--- src/rtl/addsub_share_arbiter.sv ---
// Two requesters share one 4-bit adder/subtractor through a round-robin arbiter.
// Each granted operation holds its grant for three cycles, and Done is pulsed in the last of them.
module addsub_share_arbiter (
  input  logic       Clock,
  input  logic       Reset,
  input  logic       Req_A,
  input  logic       Sub_A,
  input  logic [3:0] X_A,
  input  logic [3:0] Y_A,
  input  logic       Req_B,
  input  logic       Sub_B,
  input  logic [3:0] X_B,
  input  logic [3:0] Y_B,
  output logic       Grant_A,
  output logic       Grant_B,
  output logic       Done_A,
  output logic       Done_B,
  output logic [3:0] Result,
  output logic       Carry,
  output logic       Overflow,
  output logic       Busy
);

  typedef enum logic [1:0] {
    IDLE = 2'd0,
    EXEC = 2'd1,
    RESP = 2'd2
  } state_t;

  state_t     state_q, state_n;
  logic       exec_late_q, exec_late_n;
  logic       ptr_b_q, ptr_b_n;
  logic       side_b_q, side_b_n;
  logic       sub_q, sub_n;
  logic [3:0] x_q, x_n;
  logic [3:0] y_q, y_n;
  logic       grant_a_n, grant_b_n;
  logic       done_a_n, done_b_n;
  logic [3:0] result_n;
  logic       carry_n, overflow_n;
  logic       win_b;
  logic [3:0] y_eff;
  logic [4:0] sum;

  // Shared datapath: subtraction is X + ~Y + 1, so Carry=1 means no borrow
  assign y_eff = sub_q ? ~y_q : y_q;
  assign sum   = {1'b0, x_q} + {1'b0, y_eff} + {4'b0000, sub_q};
  assign win_b = Req_B & (~Req_A | ptr_b_q);

  always_comb begin
    state_n     = state_q;
    exec_late_n = exec_late_q;
    ptr_b_n     = ptr_b_q;
    side_b_n    = side_b_q;
    sub_n       = sub_q;
    x_n         = x_q;
    y_n         = y_q;
    grant_a_n   = Grant_A;
    grant_b_n   = Grant_B;
    result_n    = Result;
    carry_n     = Carry;
    overflow_n  = Overflow;
    case (state_q)
      IDLE: begin
        if (Req_A || Req_B) begin
          side_b_n    = win_b;
          sub_n       = win_b ? Sub_B : Sub_A;
          x_n         = win_b ? X_B : X_A;
          y_n         = win_b ? Y_B : Y_A;
          grant_a_n   = ~win_b;
          grant_b_n   = win_b;
          exec_late_n = 1'b0;
          state_n     = EXEC;
        end
      end
      // EXEC spans two cycles so the grant covers three cycles in total
      EXEC: begin
        if (!exec_late_q) begin
          exec_late_n = 1'b1;
        end else begin
          result_n   = sum[3:0];
          carry_n    = sum[4];
          overflow_n = (x_q[3] == y_eff[3]) && (sum[3] != x_q[3]);
          state_n    = RESP;
        end
      end
      RESP: begin
        grant_a_n = 1'b0;
        grant_b_n = 1'b0;
        ptr_b_n   = ~side_b_q;
        state_n   = IDLE;
      end
      default: begin
        state_n   = IDLE;
        grant_a_n = 1'b0;
        grant_b_n = 1'b0;
      end
    endcase
    done_a_n = (state_n == RESP) && !side_b_n;
    done_b_n = (state_n == RESP) && side_b_n;
  end

  always_ff @(posedge Clock) begin
    if (Reset) begin
      state_q     <= IDLE;
      exec_late_q <= 1'b0;
      ptr_b_q     <= 1'b0;
      side_b_q    <= 1'b0;
      sub_q       <= 1'b0;
      x_q         <= 4'd0;
      y_q         <= 4'd0;
      Grant_A     <= 1'b0;
      Grant_B     <= 1'b0;
      Done_A      <= 1'b0;
      Done_B      <= 1'b0;
      Result      <= 4'd0;
      Carry       <= 1'b0;
      Overflow    <= 1'b0;
      Busy        <= 1'b0;
    end else begin
      state_q     <= state_n;
      exec_late_q <= exec_late_n;
      ptr_b_q     <= ptr_b_n;
      side_b_q    <= side_b_n;
      sub_q       <= sub_n;
      x_q         <= x_n;
      y_q         <= y_n;
      Grant_A     <= grant_a_n;
      Grant_B     <= grant_b_n;
      Done_A      <= done_a_n;
      Done_B      <= done_b_n;
      Result      <= result_n;
      Carry       <= carry_n;
      Overflow    <= overflow_n;
      Busy        <= (state_n != IDLE);
    end
  end

endmodule

--- config.mk ---
export PLATFORM = ihp-sg13g2
export DESIGN_NAME = addsub_share_arbiter
export DESIGN_NICKNAME = d
export VERILOG_FILES = /design/src/rtl/addsub_share_arbiter.sv
export SDC_FILE = /design/constraint.sdc
export NUM_CORES = 1
export LEC_CHECK = 0
export BUFFER_PORTS_ARGS = -buffer_cell sg13g2_buf_4
export CORE_MARGIN = 18
export CORE_UTILIZATION = 50
export DETAILED_ROUTE_END_ITERATION = 7
export PLACE_DENSITY = 0.73
export SLEW_MARGIN = 20
export SYNTH_ARGS = -nofsm -noshare
export SYNTH_HDL_FRONTEND = slang
export SYNTH_SLANG_ARGS = --single-unit
--- constraint.sdc ---
create_clock -name Clock -period 2 [get_ports Clock]
set_input_delay 0.3 -clock Clock [delete_from_list [all_inputs] [get_ports Clock]]
set_output_delay 0.3 -clock Clock [all_outputs]
set_load 0.02 [all_outputs]
==> impl_summary.log, run 1 <==
[metrics] Top-Level Pins: 33
[metrics] pins over their fanout limit: 0
[metrics] design area: between 3000 and 4000 sq um
[metrics] DR vias: between 1000 and 1500
[metrics] share of total power in the clock network: 0.178
[metrics] result of the run: finished clean
[metrics] Psw: between 200 and 250 uW
[metrics] total clock sinks: 25
[metrics] detailed placer's ending HPWL: around 3400 um
[metrics] antenna cell count: 0
[metrics] Critical Path Sink Type: flip-flop
[metrics] sequential power share: 0.658
[metrics] top cell type's share of synthesized area: 0.4934
[metrics] Post-CTS Setup Inserts: 0
[metrics] count of input and output buffers: 32
[metrics] Well Taps: 0
[metrics] starting density of the core: 0.5205
[metrics] Metal2 Routed Length: about 2300 um
[metrics] most area-consuming cells after synthesis: dfrbpq_1, nor2_1, mux2_1
[metrics] pin slew with the least headroom to its limit: 0.2111 ns
[metrics] final RePlAce weighted congestion: 0.5144
[metrics] cts-stage hold buffer count: 0
[metrics] Fin. Hold Viols: 0
[metrics] Critical Path Start Type: flip-flop
[metrics] maximum number of pins on one net before global-route repair: 9
[metrics] internal power consumption: 913.1 uW
[metrics] number of buffers on the longest clock path: 2
[metrics] Die Y: approximately 110 um
[metrics] Metal3 wire len: 1857 um
[metrics] clock input transition at the sequential cells of the worst setup and hold paths: about 0.050 ns
[metrics] Final Setup Violations: 0
[metrics] count of standard-cell rows: 18
[metrics] chain of cells forming the critical path: xor2_1 > and2_1 > a221oi_1 > a21oi_2 > mux2_1 > a21oi_1
[metrics] Slew HR: 0.9158
[metrics] vias in the first global route: around 1200
[metrics] area added between synthesis and finish: 28.36%
[metrics] fraction of power spent switching nets: 0.1939
[metrics] Detailed Routing Iterations Pass 1: 4
[metrics] first-pass GRT wire length: 6804 um
[metrics] Post-CTS Resized: 0
[metrics] Crit path arrival time: approximately 1.3 ns
[metrics] RSZ-0062 raised after global routing: no
[metrics] post-synthesis instance total: between 150 and 200
[metrics] largest incremental delay on the critical path: between 0.2 and 0.3 ns
[metrics] clock tree skew after final layout: between 0.002 and 0.003 ns
[metrics] clock network latency to the later pin of the worst-skew pair: approximately 0.19 ns
[metrics] Synth warnings: 1
[metrics] proportion of layout cells with a drive suffix above 1: 0.1843
[metrics] required time of the critical path: 2.07 ns
[metrics] static leakage: about 0.12 uW
[metrics] path type of the worst setup path: flip-flop to flip-flop
[metrics] worst-path fanout max: 8
[metrics] WL Metal4: 93 um
[metrics] DRC violation total after the first TritonRoute iteration: 84
[metrics] worst setup timing slack at the placement stage: approximately 0.74 ns
[metrics] post-DR vias/cell: around 5.4
[metrics] share of total power in combinational logic: 0.165
[metrics] H-tree levels: 2
[metrics] NumNets Final: ~240
[metrics] register bit total from synthesis: 25
[metrics] max-slew violation total from the final report: 0
[metrics] portion of the post-synthesis area used by sequential elements: 0.4934
[metrics] power density relative to cell area: roughly 360 nW/um^2
[metrics] die outline width: 106.5 um
[metrics] final period demand of the worst path: about 1.2 ns
[metrics] library cells used by synthesis: 26
[metrics] leftover overflow at the end of global routing: 0
[metrics] cell accounting for the most synthesized area: dfrbpq_1
[metrics] overall routed net length: 4212 um
[metrics] floorplan die area: 11330 sq um
[metrics] VDD IR max: roughly 5 mV
[metrics] Clock Tree Root: buf_4
[metrics] number of violations of the max-capacitance limit: 0
[metrics] summed negative setup slack over all endpoints: 0 ns
[metrics] portion of the clock cycle consumed by the worst path in the final layout: 0.5965
[metrics] predominant post-synthesis flop cell: dfrbpq_1
[metrics] class of the worst hold path: input pin to flip-flop
[metrics] average wire length per cell after detail routing: between 15 and 20 um
[metrics] Worst Slack Setup Final: 0.8071 ns
[metrics] number of nets with antenna violations after detailed routing: 0
[metrics] number of filler instances in the final layout: between 200 and 250
[metrics] placed instance area: a little over 3000 sq um
[metrics] number of remaining DRC errors: 0
[metrics] number of antenna violations at the first check in global routing: 0
[metrics] Synth Area per Inst: 16.12 sq um
[metrics] post-synthesis cell area: approximately 2500 sq um
[metrics] number of buffers inserted during clock tree synthesis: 5
[metrics] maximum clock rate: 0.8383 GHz
[metrics] combined global-route utilization of all metal layers: 0.05551
[metrics] clock tree from TritonCTS: done
[metrics] master of the slowest instance on the critical path: dfrbpq_1
[metrics] area of the core: approximately 4800 sq um
[worst max-delay path: cells and delay by family, from the launching register on]
family                    cells  cell delay [ns]
DFF                           1             0.27
AOI/OAI and AO/OA             3             0.27
xor gates and xnor gates      1             0.22
muxes                         1             0.18
and+or+nand+nor               1             0.13
[cell usage after synthesis (all sizes together), types with 5 or more instances]
| cell | number |
|---|---|
| mux2 | 11 |
| a21oi | 12 |
| xor2 | 6 |
| o21ai | 5 |
| nor2 | 33 |
| nor3 | 12 |
| nand2b | 6 |
| dfrbpq | 25 |
| and2 | 5 |
| nand2 | 9 |
| buf | 6 |
| inv | 7 |
[layout make-up]
cell class / instances / area (sq um) / share of cell area
Multi-Input combinational cell: 115 / 1152 / 0.3616
Inverter: 7 / 38.10 / 0.01196
Timing Repair Buffer: 37 / 500.8 / 0.1572
Sequential cell: 25 / 1225 / 0.3844
Tie cell: 25 / 181.4 / 0.05695
Clock buffer: 5 / 72.58 / 0.02278
Clock inverter: 3 / 16.33 / 0.005125
[cell usage in the layout, fill, tap and decap left out]
cell      instances
nand4_1           1
nand3_1           3
nand3b_1          1
a22oi_1           1
nand2_1           9
mux2_1           10
and2_1            5
xnor2_1           3
and3_1            1
a21oi_1          10
a221oi_1          1
dfrbpq_1         25
inv_1            10
nor2b_1           3
xor2_1            6
buf_4            37
a21oi_2           2
nor3_1           12
o21ai_1           5
nand2b_1          6
buf_1             5
nor2_1           33
and4_1            1
mux2_2            1
tiehi            25
nor4_1            1
[cell families after synthesis]
family          share of synthesized area
simple gates                       0.2537
flops                              0.4934
compound gates                    0.07674
buf+inv                           0.03947
mux                               0.08114
xor+xnor                          0.05263
other cells                      0.002924
[sequential cells by signal, summed over array words and instances (netlist names), 2 cells and up]
register	cells
x_q	4
Result	4
y_q	4
state_q	2
[path summary, 6_finish.rpt]
path         startpoint  slack (ns)  cells after the start         to
max reg2reg       sub_q        0.81                      6   Overflow
min               Reset        0.28                      2    ptr_b_q
max               sub_q        0.81                      6   Overflow
min reg2reg   Result[1]        0.31                      2  Result[1]
[routing by layer]
metal | share of wire | GRT usage
Metal2 | 0.54 | 0.1439
Metal4 | 0.022 | 0
Metal5 | 0 | 0
Metal3 | 0.44 | 0.08536
[per-stage QoR]
stage                       util  hold slack (ns)  cells  power (uW)
after global placement    0.6495           0.2833    209       932.0
final                     0.6682           0.2755    217        1133
after CTS                 0.6682           0.2729    217        1137
after floorplan                -           0.2849    178       878.8
after detailed placement  0.6495           0.2818    209       937.2
after global routing      0.6682           0.2691    217        1182
[power groups by stage]
| stage | sequential (uW) | combinational [uW] | clock, uW |
|---|---|---|---|
| after floorplan | 752 | 127 | 0 |
| after global placement | 752 | 180 | 0 |
| after detailed placement | 754 | 184 | 0 |
| after CTS | 745 | 185 | 207 |
| after global routing | 748 | 206 | 228 |
| final | 745 | 187 | 201 |
(Power assumes the default switching activity.)
==> run 2: changes to the inputs <==
--- a/config.mk
+++ b/config.mk
@@ -5,11 +5,12 @@
 export SDC_FILE = /design/constraint.sdc
 export NUM_CORES = 1
 export LEC_CHECK = 0
+export ABC_AREA = 1
 export BUFFER_PORTS_ARGS = -buffer_cell sg13g2_buf_4
 export CORE_MARGIN = 18
 export CORE_UTILIZATION = 50
 export DETAILED_ROUTE_END_ITERATION = 7
-export PLACE_DENSITY = 0.73
+export PLACE_DENSITY = 0.74
 export SLEW_MARGIN = 20
 export SYNTH_ARGS = -nofsm -noshare
 export SYNTH_HDL_FRONTEND = slang
==> constraint.sdc (replaced) <==
create_clock -name Clock -period 1.1 [get_ports Clock]
set_input_delay 0.165 -clock Clock [delete_from_list [all_inputs] [get_ports Clock]]
set_output_delay 0.165 -clock Clock [all_outputs]
set_load 0.02 [all_outputs]
==> run 2 against run 1 <==
  * Clock power up 51%
  * Count of clock-buffer cells in the layout unchanged
  * Largest power group unchanged
  * Clock skew up 0.011 ns
  * Critical path type unchanged
  * Largest cell class unchanged
  * Wire length down 1.1%
  * Final cell count up 2.3%
  * Register-to-register slack worse by 0.73 ns
  * First-iteration DRC count down 44%
==> impl_summary.log, run 2 <==
[metrics] largest incremental delay on the critical path: 0.24 ns (-0.03 ns)
[metrics] leftover overflow at the end of global routing: 0 (unchanged)
[metrics] result of the run: finished clean
[metrics] Final Setup Violations: 0 (unchanged)
[metrics] Fin. Hold Viols: 0 (unchanged)
[metrics] detailed placer's ending HPWL: 3341 um (-2.0%)
[metrics] count of input and output buffers: 32 (unchanged)
[metrics] proportion of layout cells with a drive suffix above 1: 0.2207 (+0.03639)
[metrics] largest registers: Result (4), x_q (4), y_q (4)
[metrics] worst-case reg-to-reg path depth: 6 (unchanged)
[metrics] static leakage: 0.09540 uW (-20%)
[metrics] Crit path arrival time: 1.10 ns (-0.16 ns)
[metrics] NumNets Final: 243 (+2.1%)
[metrics] area of the core: 4380 sq um (-8.1%)
[metrics] internal power consumption: 1570 uW (+72%)
[metrics] number of stages on the worst setup path: 6 (unchanged)
[metrics] clock tree skew after final layout: 0.01403 ns (+0.01131 ns)
[metrics] max-slew violation total from the final report: 0 (unchanged)
[metrics] cts-stage hold buffer count: 0 (unchanged)
[metrics] antenna cell count: 0 (unchanged)
[metrics] Top-Level Pins: 33 (unchanged)
[metrics] share of total power in the clock network: 0.154 (-0.024)
[metrics] Critical Path Start Type: flip-flop
[metrics] post-synthesis cell area: 2348 sq um (-5.4%)
[metrics] Die Y: 104.5 um (-1.8%)
[metrics] path type of the worst setup path: flip-flop to flip-flop
[metrics] Hold Path Depth: 2 (unchanged)
[metrics] most frequent cells in the layout: buf_4, tiehi, dfrbpq_1, nand2_1, nand2b_1
[metrics] area added between synthesis and finish: 31.84%
[metrics] family of cells with the greatest summed delay on the critical path: XOR/XNOR gates
[metrics] number of antenna violations at the first check in global routing: 0 (unchanged)
[metrics] VDD IR max: 4.963 mV (-0.31%)
[metrics] worst-path fanout max: 5 (-3)
[metrics] portion of the clock cycle consumed by the worst path in the final layout: 0.9333 (+0.3368)
[metrics] class of the worst hold path: input pin to flip-flop
[metrics] most common cell in the netlist: dfrbpq_1
[metrics] pins over their fanout limit: 0 (unchanged)
[metrics] most common library cells after synthesis: dfrbpq_1, nand2_1, nand2b_1, a21oi_1, inv_1
[metrics] final RePlAce weighted congestion: 0.5070 (-1.4%)
[metrics] Psw: 400.5 uW (+82%)
[metrics] chain of cells forming the critical path: xnor2_1 > xnor2_1 > nor2b_2 > nor2_1 > xnor2_1 > a21oi_1
[metrics] number of filler instances in the final layout: 225 (-2.6%)
[metrics] maximum clock rate: 0.9741 GHz (+16%)
[metrics] cell with the most instances on the worst path: xnor2_1
[metrics] number of violations of the max-capacitance limit: 0 (unchanged)
[metrics] most area-consuming cells after synthesis: dfrbpq_1, nand2b_1, a21oi_1
[metrics] top cell type's share of synthesized area: 0.5216 (+0.02822)
[metrics] end-of-flow core utilization: 0.7067 (+0.03852)
[metrics] required time of the critical path: 1.17 ns (-0.90 ns)
[metrics] pin slew with the least headroom to its limit: 0.1770 ns (-0.03417 ns)
[metrics] sequential power share: 0.675 (+0.017)
[metrics] predominant post-synthesis flop cell: dfrbpq_1
[metrics] portion of the post-synthesis area used by sequential elements: 0.5216 (+0.02822)
[metrics] clock input transition at the sequential cells of the worst setup and hold paths: 0.08 ns (+0.03 ns)
[metrics] first-pass GRT wire length: 6631 um (-2.5%)
[metrics] combined global-route utilization of all metal layers: 0.05519 (-0.0003168)
[metrics] number of buffers inserted during clock tree synthesis: 5 (unchanged)
[metrics] commonest non-fill, non-tap cell in the layout: buf_4
[metrics] cell accounting for the most synthesized area: dfrbpq_1
[metrics] power density relative to cell area: 636.6 nW/um^2 (+79%)
[metrics] post-DR vias/cell: 4.964 (-7.5%)
[metrics] final period demand of the worst path: 1.027 ns (-0.1664 ns)
[metrics] post-placement cell count: 212 (+1.4%)
[metrics] number of buffers on the longest clock path: 2 (unchanged)
[metrics] library cells used by synthesis: 23 (-12%)
[metrics] floorplan die area: 10930 sq um (-3.6%)
[metrics] master of the slowest instance on the critical path: dfrbpq_2
[metrics] vias in the first global route: 1138 (-2.8%)
[metrics] average wire length per cell after detail routing: 18.77 um (-3.3%)
[metrics] Well Taps: 0 (unchanged)
[metrics] overall routed net length: 4167 um (-1.1%)
[metrics] Critical Path Sink Type: flip-flop
[metrics] number of nets with antenna violations after detailed routing: 0 (unchanged)
[metrics] post-synthesis instance total: 152 (-1.3%)
[metrics] Synth warnings: 1 (unchanged)
[metrics] count of standard-cell rows: 17 (-1)
[metrics] Synth Area per Inst: 15.45 sq um (-4.2%)
[metrics] DRC violation total after the first TritonRoute iteration: 47 (-44%)
[metrics] clock network latency to the later pin of the worst-skew pair: 0.21 ns (+0.02 ns)
[metrics] final instance count without filler cells: 222 (+2.3%)
[metrics] summed negative setup slack over all endpoints: 0 ns (unchanged)
[metrics] starting density of the core: 0.5360 (+0.01549)
[metrics] Detailed Routing Iterations Pass 1: 4 (unchanged)
[metrics] DR vias: 1102 (-5.4%)
[metrics] H-tree levels: 2 (unchanged)
[metrics] Clock Tree Root: buf_2
[metrics] Slew HR: 0.9294 (+0.01363)
[metrics] share of total power in combinational logic: 0.171 (+0.006)
[metrics] maximum number of pins on one net before global-route repair: 9 (unchanged)
[metrics] critical path buffer and inverter count: 0 (unchanged)
[metrics] register bit total from synthesis: 25 (unchanged)
[metrics] die outline width: 104.5 um (-1.8%)
[metrics] fraction of power spent switching nets: 0.2033 (+0.009366)
[metrics] total clock sinks: 25 (unchanged)
[metrics] clock tree from TritonCTS: done
[metrics] number of remaining DRC errors: 0 (unchanged)
-- run 2: final timing paths --
path,startpoint,to,slack [ns]
hold reg to reg,ptr_b_q,ptr_b_q,0.32
setup reg to reg,sub_q,Result[3],0.07
setup / recovery,sub_q,Result[3],0.07
hold / removal,Reset,Overflow,0.11
-- run 2: cell type report --
class / instances / area (sq um) / share of cell area
Sequential cell: 25 / 1227 / 0.3962
Multi-Input combinational cell: 106 / 994.3 / 0.3212
Timing Repair Buffer: 43 / 547.9 / 0.1770
Tie cell: 25 / 181.4 / 0.05862
Inverter: 15 / 83.46 / 0.02696
Clock buffer: 5 / 45.36 / 0.01465
Clock inverter: 3 / 16.33 / 0.005275
-- run 2: power groups by stage --
stage | sequential, uW | clock, uW | combinational (uW)
final | 1330 | 303 | 337
after detailed placement | 1360 | 0 | 326
after CTS | 1330 | 309 | 327
after global placement | 1360 | 0 | 320
after floorplan | 1360 | 0 | 207
after global routing | 1330 | 342 | 372
-- run 2: cell families after synthesis --
group	Yosys count	share of synthesized area
simple gates	68	0.2504
flops	25	0.5216
xor+xnor	8	0.04946
buf+inv	20	0.05178
other cells	1	0.003091
compound gates	30	0.1236
-- run 2: routing by layer --
| metal | vias to the layer above | wire (um) | global-route usage |
|---|---|---|---|
| Metal5 | - | 0 | 0 |
| Metal3 | 6 | 1860 | 0.09115 |
| Metal4 | 0 | 30 | 0 |
| Metal1 | 620 | - | - |
| Metal2 | 476 | 2276 | 0.1349 |
-- run 2: what timing repair did --
item / 4_1_cts / 5_1_grt
setup buffers: 0 / 2
endpoints found under the setup margin: 0 / 7
endpoints found under the hold margin: 0 / 0
resized for setup: 0 / 2
-- run 2: through the flow --
stage	power, uW	setup WS, ns	hold slack, ns	area [sq um]
2_1_floorplan	1570	0.1551	0.2706	2522
3_3_place_gp	1677	0.08411	0.2915	3016
3_5_place_dp	1684	0.05649	0.2971	3016
4_1_cts	1966	0.01126	0.1121	3077
5_1_grt	2046	-0.008773	0.1008	3095
6_report	1970	0.07342	0.1142	3095
==> run 3: changes to the inputs <==
--- a/config.mk
+++ b/config.mk
@@ -5,12 +5,11 @@
 export SDC_FILE = /design/constraint.sdc
 export NUM_CORES = 1
 export LEC_CHECK = 0
-export ABC_AREA = 1
 export BUFFER_PORTS_ARGS = -buffer_cell sg13g2_buf_4
 export CORE_MARGIN = 18
-export CORE_UTILIZATION = 50
+export CORE_UTILIZATION = 49
 export DETAILED_ROUTE_END_ITERATION = 7
-export PLACE_DENSITY = 0.74
+export PLACE_DENSITY = 0.75
 export SLEW_MARGIN = 20
 export SYNTH_ARGS = -nofsm -noshare
 export SYNTH_HDL_FRONTEND = slang
==> constraint.sdc (replaced) <==
create_clock -name Clock -period 0.8 [get_ports Clock]
set_input_delay 0.12 -clock Clock [delete_from_list [all_inputs] [get_ports Clock]]
set_output_delay 0.12 -clock Clock [all_outputs]
set_load 0.02 [all_outputs]
==> run 3 against run 2 <==
  * Worst hold slack got worse by 0.033 ns
  * Setup slack got worse by 0.38 ns
  * The flow now finishes with violations (setup timing)
  * First-iteration DRC count is 2.1% lower
  * Critical path depth rose by 1
  * Non-clock buffer count increased by 39
  * Power rose by 54%
  * Flip-flop and latch count is the same
==> impl_summary.log, run 3 (synthesis results as in run 1) <==
[metrics] VDD IR max: 18.74 mV (+280%)
[metrics] Critical Path Start Type: flip-flop
[metrics] Psw: 611.8 uW (+53%)
[metrics] cts-stage hold buffer count: 0 (unchanged)
[metrics] share of total power in combinational logic: 0.220 (+0.049)
[metrics] first-pass GRT wire length: 7632 um (+15%)
[metrics] Slew HR: 0.9274 (-0.002071)
[metrics] internal power consumption: 2416 uW (+54%)
[metrics] Fin. Hold Viols: 0 (unchanged)
[metrics] clock input transition at the sequential cells of the worst setup and hold paths: 0.05 ns (-0.03 ns)
[metrics] sequential power share: 0.614 (-0.061)
[metrics] worst setup timing slack at the placement stage: -0.3180 ns (-0.3745 ns)
[metrics] area of the core: 4801 sq um (+9.6%)
[metrics] violations in the final reports: setup timing
[metrics] pins over their fanout limit: 0 (unchanged)
[metrics] class of the worst hold path: input pin to flip-flop
[metrics] Detailed Routing Iterations Pass 1: 4 (unchanged)
[metrics] H-tree levels: 2 (unchanged)
[metrics] Critical Path Sink Type: flip-flop
[metrics] count of standard-cell rows: 18 (+1)
[metrics] static leakage: 0.1000 uW (+4.9%)
[metrics] worst-path fanout max: 6 (+1)
[metrics] portion of the clock cycle consumed by the worst path in the final layout: 1.380 (+0.4468)
[metrics] area occupied by registers: 1234 sq um (+0.59%)
[metrics] clock tree skew after final layout: 0.004721 ns (-0.009311 ns)
[metrics] overall routed net length: 4847 um (+16%)
[metrics] leftover overflow at the end of global routing: 0 (unchanged)
[metrics] Die Y: 107.2 um (+2.5%)
[metrics] required time of the critical path: 0.88 ns (-0.29 ns)
[metrics] total clock sinks: 25 (unchanged)
[metrics] fraction of power spent switching nets: 0.2020 (-0.001233)
[metrics] number of filler instances in the final layout: 191 (-15%)
[metrics] Well Taps: 0 (unchanged)
[metrics] number of antenna violations at the first check in global routing: 0 (unchanged)
[metrics] DRC violation total after the first TritonRoute iteration: 46 (-2.1%)
[metrics] starting density of the core: 0.5170 (-0.01903)
[metrics] area added between synthesis and finish: 49.34%
[metrics] most frequent cells in the layout: buf_1, buf_4, tiehi, dfrbpq_1, nor2_1
[metrics] RSZ-0062 raised after global routing: yes
[metrics] commonest non-fill, non-tap cell in the layout: buf_1
[metrics] floorplan die area: 11490 sq um (+5.1%)
[metrics] NumNets Final: 283 (+16%)
[metrics] path type of the worst setup path: flip-flop to flip-flop
[metrics] Final Setup Violations: 16 (+16)
[metrics] Top-Level Pins: 33 (unchanged)
[metrics] number of nets with antenna violations after detailed routing: 0 (unchanged)
[metrics] antenna cell count: 0 (unchanged)
[metrics] clock network latency to the later pin of the worst-skew pair: 0.19 ns (-0.02 ns)
[metrics] combined global-route utilization of all metal layers: 0.05977 (+0.004575)
[metrics] final RePlAce weighted congestion: 0.5114 (+0.87%)
[metrics] die outline width: 107.2 um (+2.5%)
[metrics] vias in the first global route: 1342 (+18%)
[metrics] max-slew violation total from the final report: 0 (unchanged)
[metrics] chain of cells forming the critical path: mux2_2 > and3_1 > a221oi_1 > a21oi_2 > buf_1 > a22oi_1 > o21ai_1
[metrics] number of remaining DRC errors: 0 (unchanged)
[metrics] average wire length per cell after detail routing: 18.50 um (-1.4%)
[metrics] proportion of layout cells with a drive suffix above 1: 0.2939 (+0.07317)
[metrics] largest registers: Result (4), x_q (4), y_q (4)
[metrics] clock tree from TritonCTS: done
[metrics] maximum number of pins on one net before global-route repair: 9 (unchanged)
[metrics] count of input and output buffers: 32 (unchanged)
[metrics] number of buffers on the longest clock path: 2 (unchanged)
[metrics] final period demand of the worst path: 1.104 ns (+0.07745 ns)
[metrics] largest incremental delay on the critical path: 0.22 ns (-0.02 ns)
[metrics] number of violations of the max-capacitance limit: 0 (unchanged)
[metrics] multi-input gate area in the final layout: 1241 sq um (+25%)
[metrics] master of the slowest instance on the critical path: dfrbpq_2
[metrics] share of total power in the clock network: 0.166 (+0.012)
[metrics] result of the run: complete, but fails checks
[metrics] Crit path arrival time: 1.18 ns (+0.08 ns)
[metrics] maximum clock rate: 0.9058 GHz (-7.0%)
[metrics] power density relative to cell area: 817.0 nW/um^2 (+28%)
[metrics] post-DR vias/cell: 5.095 (+2.6%)
[metrics] end-of-flow core utilization: 0.7721 (+0.06540)
[metrics] Worst Slack Setup Final: -0.3040 ns (-0.3775 ns)
[metrics] pin slew with the least headroom to its limit: 0.1821 ns (+0.005193 ns)
[metrics] detailed placer's ending HPWL: 3791 um (+13%)
[metrics] total power: 3028 uW (+54%)
[metrics] number of buffers inserted during clock tree synthesis: 5 (unchanged)
[metrics] Clock Tree Root: buf_4
[metrics] DR vias: 1335 (+21%)
run 3: cell count changes in the layout (fill, tap and decap cells not counted), sizes merged, moves of 11 or more:
cell,before,now
nor2,10,33
buf,48,87
nand2,20,9
nand2b,19,6
mux2,0,11
run 3: path summary, 6_finish.rpt:
kind	start	to	slack (ns)	cells past startpoint
max	y_q[1]	Carry	-0.30	7
min	Reset	exec_late_q	0.08	2
max reg2reg	y_q[1]	Carry	-0.30	7
min reg2reg	Result[1]	Result[1]	0.31	2
run 3: repair_timing:
item                       CTS  global route
gates resized for setup     14            15
pin swaps                    6             8
setup buffers                3             7
setup endpoints to repair   18            21
run 3: area by class of cell:
type	count	area share
clock buffers	5	0.01958
clock inverters	3	0.004405
inverters	7	0.01077
multi-input cells	115	0.3348
flip-flops and latches	25	0.3328
tie cells	25	0.04895
repair buffers	82	0.2487
run 3: critical path: cells and delay by family, from the launching register on:
family / cells / cell delay [ns]
AOI/OAI and AO/OA: 4 / 0.42
muxes: 1 / 0.18
buffers and inverters: 1 / 0.09
DFF: 1 / 0.22
and+or+nand+nor: 1 / 0.08
run 3: power by group through the flow:
stage / logic [uW] / registers (uW) / clock network, uW
2_1_floorplan: 323 / 1880 / 0
3_3_place_gp: 567 / 1870 / 0
3_5_place_dp: 584 / 1870 / 0
4_1_cts: 610 / 1860 / 519
5_1_grt: 725 / 1860 / 561
6_report: 665 / 1860 / 502
run 3: layer usage:
layer   global-route usage  routed length (um)  vias up
Metal1                   -                   -      719
Metal2              0.1554                2664      582
Metal3             0.09121                2036       34
Metal4                   0                 145        0
Metal5                   0                   0        -
run 3: stage by stage:
step / hold slack (ns) / instance area, sq um / TNS, ns / std cells
3_3_place_gp: 0.2714 / 3422 / -1.842 / 245
6_report: 0.08125 / 3707 / -1.778 / 262
4_1_cts: 0.07401 / 3576 / -1.600 / 256
3_5_place_dp: 0.2813 / 3422 / -2.269 / 245
2_1_floorplan: 0.2533 / 2674 / -0.8452 / 178
5_1_grt: 0.07312 / 3707 / -2.459 / 262
